$ cat src/rtl/bp_pkg.sv
// bp_pkg: shared definitions for the branch predictor.
//   bp_state_e     - 2-bit saturating predictor state encoding
//   BP_RESET_STATE - state every table entry takes on reset (WEAK_NT)
//   bp_step()      - one saturating step of a predictor state
package bp_pkg;

    typedef enum logic [1:0] {
        STRONG_NT = 2'b00,
        WEAK_NT   = 2'b01,
        WEAK_T    = 2'b10,
        STRONG_T  = 2'b11
    } bp_state_e;

    localparam bp_state_e BP_RESET_STATE = WEAK_NT;

    // Taken moves toward STRONG_T, not-taken toward STRONG_NT; both ends saturate.
    function automatic bp_state_e bp_step(input bp_state_e s, input logic taken);
        bp_state_e r;
        r = s;
        case (s)
            STRONG_NT: r = taken ? WEAK_NT  : STRONG_NT;
            WEAK_NT:   r = taken ? WEAK_T   : STRONG_NT;
            WEAK_T:    r = taken ? STRONG_T : WEAK_NT;
            STRONG_T:  r = taken ? STRONG_T : WEAK_T;
            default:   r = BP_RESET_STATE;
        endcase
        return r;
    endfunction

endpackage

$ cat src/rtl/bp_counter2.sv
// bp_counter2: one 2-bit saturating branch predictor state machine.
// Ports:
//   clk       - rising-edge clock
//   reset     - asynchronous active-low reset, forces BP_RESET_STATE
//   upd_en    - step the state on this edge
//   upd_taken - direction of the step (1 = taken)
//   state     - current registered state
module bp_counter2
    import bp_pkg::*;
(
    input  logic      clk,
    input  logic      reset,
    input  logic      upd_en,
    input  logic      upd_taken,
    output bp_state_e state
);

    bp_state_e state_q;
    bp_state_e state_d;

    always_comb begin
        state_d = state_q;
        if (upd_en) begin
            state_d = bp_step(state_q, upd_taken);
        end
    end

    always_ff @(posedge clk or negedge reset) begin
        if (!reset) begin
            state_q <= BP_RESET_STATE;
        end else begin
            state_q <= state_d;
        end
    end

    assign state = state_q;

endmodule

$ cat src/rtl/branch_predictor.sv
// branch_predictor: fetch-side 2-bit branch predictor and EX-stage resolution.
// A direct-mapped, untagged table of 2**IDX_WIDTH saturating counters is
// indexed by pc[IDX_WIDTH+1:2].
// Ports:
//   clk, reset (async, active-low)
//   fetch_pc / fetch_is_branch / fetch_target  - IF lookup inputs
//   pred_taken / next_pc / save_pc             - prediction for IF/ID
//   res_valid / res_pc / res_taken / res_prediction / res_save_pc - EX resolution
//   flush / redirect_valid / redirect_pc       - mispredict recovery
// Optional macro BP_STATS_EN adds 32-bit saturating outputs stat_branches and
// stat_mispredicts (cleared by reset).
module branch_predictor
    import bp_pkg::*;
#(
    parameter int PC_WIDTH  = 32,
    parameter int IDX_WIDTH = 4
) (
    input  logic                clk,
    input  logic                reset,
    input  logic [PC_WIDTH-1:0] fetch_pc,
    input  logic                fetch_is_branch,
    input  logic [PC_WIDTH-1:0] fetch_target,
    output logic                pred_taken,
    output logic [PC_WIDTH-1:0] next_pc,
    output logic [PC_WIDTH-1:0] save_pc,
    input  logic                res_valid,
    input  logic [PC_WIDTH-1:0] res_pc,
    input  logic                res_taken,
    input  logic                res_prediction,
    input  logic [PC_WIDTH-1:0] res_save_pc,
    output logic                flush,
    output logic                redirect_valid,
    output logic [PC_WIDTH-1:0] redirect_pc
`ifdef BP_STATS_EN
    ,
    output logic [31:0]         stat_branches,
    output logic [31:0]         stat_mispredicts
`endif
);

    localparam int NUM_ENTRIES = 2 ** IDX_WIDTH;

    logic [IDX_WIDTH-1:0] fetch_idx;
    logic [IDX_WIDTH-1:0] res_idx;
    bp_state_e            entry_state [NUM_ENTRIES];
    bp_state_e            fetch_state;
    logic [PC_WIDTH-1:0]  pc_plus4;
    logic                 mispredict;
    logic                 res_pc_unused;

    assign fetch_idx = fetch_pc[IDX_WIDTH+1:2];
    assign res_idx   = res_pc[IDX_WIDTH+1:2];

    // Only the index bits of the resolving PC matter: the table has no tags.
    assign res_pc_unused = ^{res_pc[PC_WIDTH-1:IDX_WIDTH+2], res_pc[1:0]};

    generate
        for (genvar i = 0; i < NUM_ENTRIES; i++) begin : g_entry
            logic upd_en;
            assign upd_en = res_valid && (res_idx == IDX_WIDTH'(i));
            bp_counter2 u_ctr (
                .clk       (clk),
                .reset     (reset),
                .upd_en    (upd_en),
                .upd_taken (res_taken),
                .state     (entry_state[i])
            );
        end
    endgenerate

    // Lookup reads the registered table only, so a same-cycle update to the
    // same entry is not seen until the following cycle.
    assign fetch_state = entry_state[fetch_idx];
    assign pc_plus4    = fetch_pc + PC_WIDTH'(4);

    always_comb begin
        pred_taken = 1'b0;
        next_pc    = pc_plus4;
        save_pc    = pc_plus4;
        if (fetch_is_branch) begin
            pred_taken = fetch_state[1];
            if (fetch_state[1]) begin
                next_pc = fetch_target;
                save_pc = pc_plus4;
            end else begin
                next_pc = pc_plus4;
                save_pc = fetch_target;
            end
        end
    end

    always_comb begin
        mispredict     = res_valid && (res_taken != res_prediction);
        flush          = mispredict;
        redirect_valid = mispredict;
        redirect_pc    = '0;
        if (mispredict) begin
            redirect_pc = res_save_pc;
        end
    end

`ifdef BP_STATS_EN
    logic [31:0] stat_branches_q;
    logic [31:0] stat_branches_d;
    logic [31:0] stat_mispredicts_q;
    logic [31:0] stat_mispredicts_d;

    always_comb begin
        stat_branches_d    = stat_branches_q;
        stat_mispredicts_d = stat_mispredicts_q;
        if (res_valid && (stat_branches_q != '1)) begin
            stat_branches_d = stat_branches_q + 32'd1;
        end
        if (mispredict && (stat_mispredicts_q != '1)) begin
            stat_mispredicts_d = stat_mispredicts_q + 32'd1;
        end
    end

    always_ff @(posedge clk or negedge reset) begin
        if (!reset) begin
            stat_branches_q    <= '0;
            stat_mispredicts_q <= '0;
        end else begin
            stat_branches_q    <= stat_branches_d;
            stat_mispredicts_q <= stat_mispredicts_d;
        end
    end

    assign stat_branches    = stat_branches_q;
    assign stat_mispredicts = stat_mispredicts_q;
`endif

endmodule

$ cat config.mk
export PLATFORM = ihp-sg13g2
export DESIGN_NAME = branch_predictor
export DESIGN_NICKNAME = d
export VERILOG_FILES = /design/src/rtl/bp_pkg.sv /design/src/rtl/bp_counter2.sv /design/src/rtl/branch_predictor.sv
export SDC_FILE = /design/constraint.sdc
export NUM_CORES = 1
export LEC_CHECK = 0
export BUFFER_PORTS_ARGS = -buffer_cell sg13g2_buf_2
export CORE_MARGIN = 35
export CORE_UTILIZATION = 50
export CTS_CLUSTER_DIAMETER = 30
export DETAILED_ROUTE_END_ITERATION = 7
export PLACE_DENSITY = 0.95
export SLEW_MARGIN = 40
export SYNTH_ARGS = -nofsm -noshare
export SYNTH_HDL_FRONTEND = slang
export SYNTH_HIERARCHICAL = 1
export SYNTH_SLANG_ARGS = --single-unit
$ cat constraint.sdc
create_clock -name clk -period 4.3 [get_ports clk]
set_input_delay 0.86 -clock clk [delete_from_list [all_inputs] [get_ports clk]]
set_output_delay 0.86 -clock clk [all_outputs]
set_load 0.05 [all_outputs]
; ---- After elaboration in Yosys (flattened, before gate mapping)
; Cells that the tools add are included.
; W data, S select, Z words.
[word_totals]
input_bits = 134
latch_bits = 0
elab_cells = 146
mem_bits_rw = 0
regBits = 32
romBits = 0
n_memories = 0
out_inout_bits = 99
[classes]
eq_ne = 64
bitwise_logic = 1
order_cmp = 1
multipliers = 0
addsub = 1
div = 0
shifts = 0
reduce_logical = 34
n_mux = 29
[ops]
columns = op, count
row1 = $mux W32, 5
row2 = $pmux W2 S4, 16
row3 = $eq A2 B2 Y1 const B, 32
row4 = $add A32 B3 Y32 const B, 1
row5 = $eq A2 B1 Y1 const B, 16
row6 = $eq A4 B4 Y1 const B, 8
row7 = $logic_not A2 Y1, 16
row8 = $logic_and A1 B1 Y1, 17
row9 = $eq A4 B3 Y1 const B, 4
row10 = $bmux W2 S4, 1
row11 = $eq A4 B2 Y1 const B, 2
row12 = $mux W2, 4
row13 = $ge A5 B5 Y1 const B, 1
row14 = $not A4 Y5, 1
row15 = $eq A4 B1 Y1 const B, 1
row16 = $logic_not A4 Y1, 1
row17 = $mux W1, 3
row18 = $ne A1 B1 Y1, 1

; ---- Depth between registers and ports, before layout
[depth]
word_depth = 6
depth_mapped = 8

; ---- Modules after synthesis
; The synthesis kept the hierarchy.
[by_module_without_submodules]
columns = module, area_each_um2, n_inst, cells_per_inst
row1 = branch_predictor, 3086.3, 1, 227
row2 = bp_counter2, 176.0, 16, 10

; ---- Least setup slack after synthesis
; No wires, ideal clock.
[synth_path]
kind = input-to-output
startpoint = input port fetch_pc[3]
endpoint = output port next_pc[2]
slack_ps = 1411
path_buffers = 3
arrival_time_ps = 2029
required_ps = 3440
cell_stages = 8
path_cell_list = buf_8 > mux4_1 > mux4_1 > nand2_1 > buf_2 > buf_2 > nor2_1 > a21oi_1
[synth_between]
elab_chain_len = 6
[synth_lines]
columns = element, line_no
row1 = "start, declared", branch_predictor.sv:20  ; input logic [PC_WIDTH-1:0] fetch_pc,
row2 = $not A4 Y5 (not written as such), branch_predictor.sv:73  ; assign fetch_state = entry_state[fetch_idx];
row3 = $bmux W2 S4, branch_predictor.sv:73
row4 = $mux W2 (not written as such) (2 in a row), branch_predictor.sv:73
row5 = $mux W32, branch_predictor.sv:82  ; if (fetch_state[1]) begin
row6 = $mux W32, branch_predictor.sv:80  ; if (fetch_is_branch) begin
row7 = "end, declared", branch_predictor.sv:24  ; output logic [PC_WIDTH-1:0] next_pc,
; Every way passes these cells. The select of a mux whose other input is x is not followed.

; ---- Final worst setup path
[layout_path]
startpoint = input port fetch_pc[3]
endpoint = output port save_pc[27]
[layout_between]
elab_chain_len = 6
elab_cells_between_ends = 7
[layout_lines]
columns = element, line_no
row1 = "parallel branches: the longest is 5 deep, another holds $add A32 B3 Y32", --
row2 = $mux W32 *, branch_predictor.sv:80
row3 = "end, declared", branch_predictor.sv:25  ; output logic [PC_WIDTH-1:0] save_pc,
; Mark *: on every way between the ends. The select of a mux whose other input is x is not followed.

==> results_dict.tcl <==
set metrics [dict create \
    drt_iter0_drc 296 \
    ys_ff_latch 32 \
    drive_gt1_share_pct 40.9 \
    timing.hold.ws_ns 0.289 \
    clockRootBuffer "buf_4" \
    p_int_mw 0.667 \
    syn_avg_cell_area_um2 15.3 \
    cp-start-kind "input port" \
    port_buffers 204 \
    yosys.area.top_type_share_pct 26.6 \
    fin_cells 611 \
    stdcell_area_mm2 0.00781 \
    grt_pass1_vias 3708 \
    final.setup.tns_ns 0 \
    overflow 0 \
    worst_slew_margin_rel_pct 83.2 \
    ant_nets 0 \
    place.gp.congestion 0.649 \
    power.density_mw_per_mm2 125 \
    placedInstanceArea_mm2 0.00768 \
    syn_nets 521 \
    drt-wirelength-per-cell_um 34.8 \
    largest_reg_flops 32 \
    required_ns 3.44 \
    fin_nets 747 \
    critPathKind "in2out" \
    vias_per_cell 6.27 \
    taps 0 \
    cts_setup_buffers 0 \
    grt_pass1_wl_um 29500 \
    post-place-ws_ns 0.776 \
    clk_pin_slew_worst_paths_ns 0.04 \
    vias 3829 \
    placedCellCount 602 \
    routed_wl_um 21300 \
    fanout_violations 0 \
    syn_inst 387 \
    clockPowerShare_pct 14.6 \
    slew_violations 0 \
    cp_data_arrival_time_ns 2.69 \
    finalCritPeriodShare_pct 82.7 \
    setup_slack_ns 0.746 \
    fin_crit_ns 3.55 \
    die_h_um 179 \
    maxCapViolCount 0 \
    core_mm2 0.0115 \
    fmax_ghz 0.281 \
    worst_pin_slew_ns 0.421 \
    fin_util_pct 68.0 \
    p_leak_nw 294 \
    cp_max_fo 8 \
    switchingPower_mw 0.310 \
    cts.htree.levels 3 \
    hp-class "reg2reg" \
    hold_buffers 0 \
    post_cts_resized 0 \
    finalSetupViolations 0 \
    synth_area_mm2 0.00590 \
    die-area_mm2 0.0319 \
    hold_viol_final 0 \
    ios 233 \
    synth_cell_types 26 \
    cts_max_path_buffers 2 \
    irDropWorstVdd_uv 1350 \
    swShare_pct 31.8 \
    clock_latency_ns 0.22 \
    status "finished, final reports clean" \
    dp_hpwl_um 19000 \
    pwr-share-comb_pct 37.4 \
    antenna_found_initial 0 \
    synth_warnings 19 \
    yosysSeqAreaShare_pct 26.6 \
    rsz0062_at_grt "false" \
    seqPwrFrac_pct 48.0 \
    firstDrtPassIters 4 \
    grtUsageTotal_pct 8.40 \
    cts_tree "built" \
    cts_buffers 9 \
    power.total_mw 0.978 \
    drc_errors 0 \
    fin_skew_ns 0.00469 \
    grt_max_degree 9 \
    clock_sinks 32 \
    initial_core_util_pct 51.4 \
    num_rows 28 \
    areaGrowthSynthToFinish_pct 32.4 \
    diodes 0 \
    die_w_um 179 \
    synthTopCellsByArea "dfrbpq_1 27%, mux2_1 24%, o21ai_1 7.5%" \
    synth_top_area_cell "dfrbpq_1" \
    end_kind "primary output" \
]
[power by group through the flow]
stage	logic, mW	registers, mW	clock network [mW]
finish	0.365	0.470	0.143
detailed placement	0.362	0.473	0
global route	0.382	0.473	0.156
global placement	0.348	0.470	0
floorplan	0.235	0.466	0
CTS	0.363	0.470	0.145
[synthesized netlist by cell type]
cell      instances
a21oi_1          33
and3_1            4
nor2_1           15
nor4_2            2
dfrbpq_1         32
and4_1            4
nand3_1           8
mux2_1           78
nand4_1          14
nor2_2            2
o21ai_1          49
inv_2            32
mux4_1            5
nand3b_1          1
buf_8             8
xnor2_1          22
xor2_1            8
buf_4             2
nand2_1          10
nor2b_1           1
inv_1             3
and2_1           38
buf_2             4
nand2b_1          3
buf_1             5
nor3_1            4
[critical path, cell delays in order]
cell,delay (ns)
buf_2,0.17
nand4_1,0.42
nor4_2,0.38
buf_1,0.23
nand4_1,0.17
xnor2_1,0.16
mux2_1,0.14
buf_2,0.16
[metal layers]
metal | vias to the layer above | routed length [µm] | global-route usage, %
Metal1 | 1833 | - | -
Metal3 | 152 | 9360 | 13.1
Metal4 | 0 | 714 | 0.196
Metal5 | - | 0 | 0
Metal2 | 1844 | 11200 | 21.2
[path summary, 6_finish.rpt]
kind / start / to / slack [ns] / cells past startpoint
setup / recovery: fetch_pc[3] / save_pc[27] / 0.75 / 8
hold / removal: g_entry[5].u_ctr/state[0] / g_entry[5].u_ctr/state[1] / 0.29 / 1
setup reg to reg: g_entry[7].u_ctr/state[1] / g_entry[7].u_ctr/state[0] / 3.69 / 2
hold reg to reg: g_entry[5].u_ctr/state[0] / g_entry[5].u_ctr/state[1] / 0.29 / 1
max in group asynchronous: reset / g_entry[12].u_ctr/state[0] / 2.67 / 4
min in group asynchronous: reset / g_entry[2].u_ctr/state[1] / 0.83 / 1
[kinds of logic (layout without fill, tap and decap cells)]
logic type	after synthesis	after routing	synth area share (%)
compound gates	82	82	12.6
xor+xnor	30	30	7.38
buf+inv	54	278	9.13
flops	32	32	26.6
mux	83	83	27.2
simple gates	106	106	17.1
[cell usage in the layout (no fill, tap or decap), types with 8 or more instances in the layout]
| cell | n |
|---|---|
| nor2_1 | 15 |
| nand3_1 | 8 |
| and2_1 | 38 |
| a21oi_1 | 33 |
| inv_2 | 32 |
| xnor2_1 | 22 |
| buf_2 | 205 |
| dfrbpq_1 | 32 |
| mux2_1 | 78 |
| xor2_1 | 8 |
| nand2_1 | 10 |
| buf_4 | 9 |
| buf_1 | 29 |
| o21ai_1 | 49 |
| nand4_1 | 14 |
[area by class of cell]
| class | count | area (µm²) |
|---|---|---|
| Sequential cell | 32 | 1570 |
| Timing Repair Buffer | 234 | 2070 |
| Multi-Input combinational cell | 301 | 3800 |
| Clock buffer | 9 | 131 |
| Fill cell | 537 | 3670 |
| Inverter | 35 | 249 |
(Power assumes the default switching activity.)
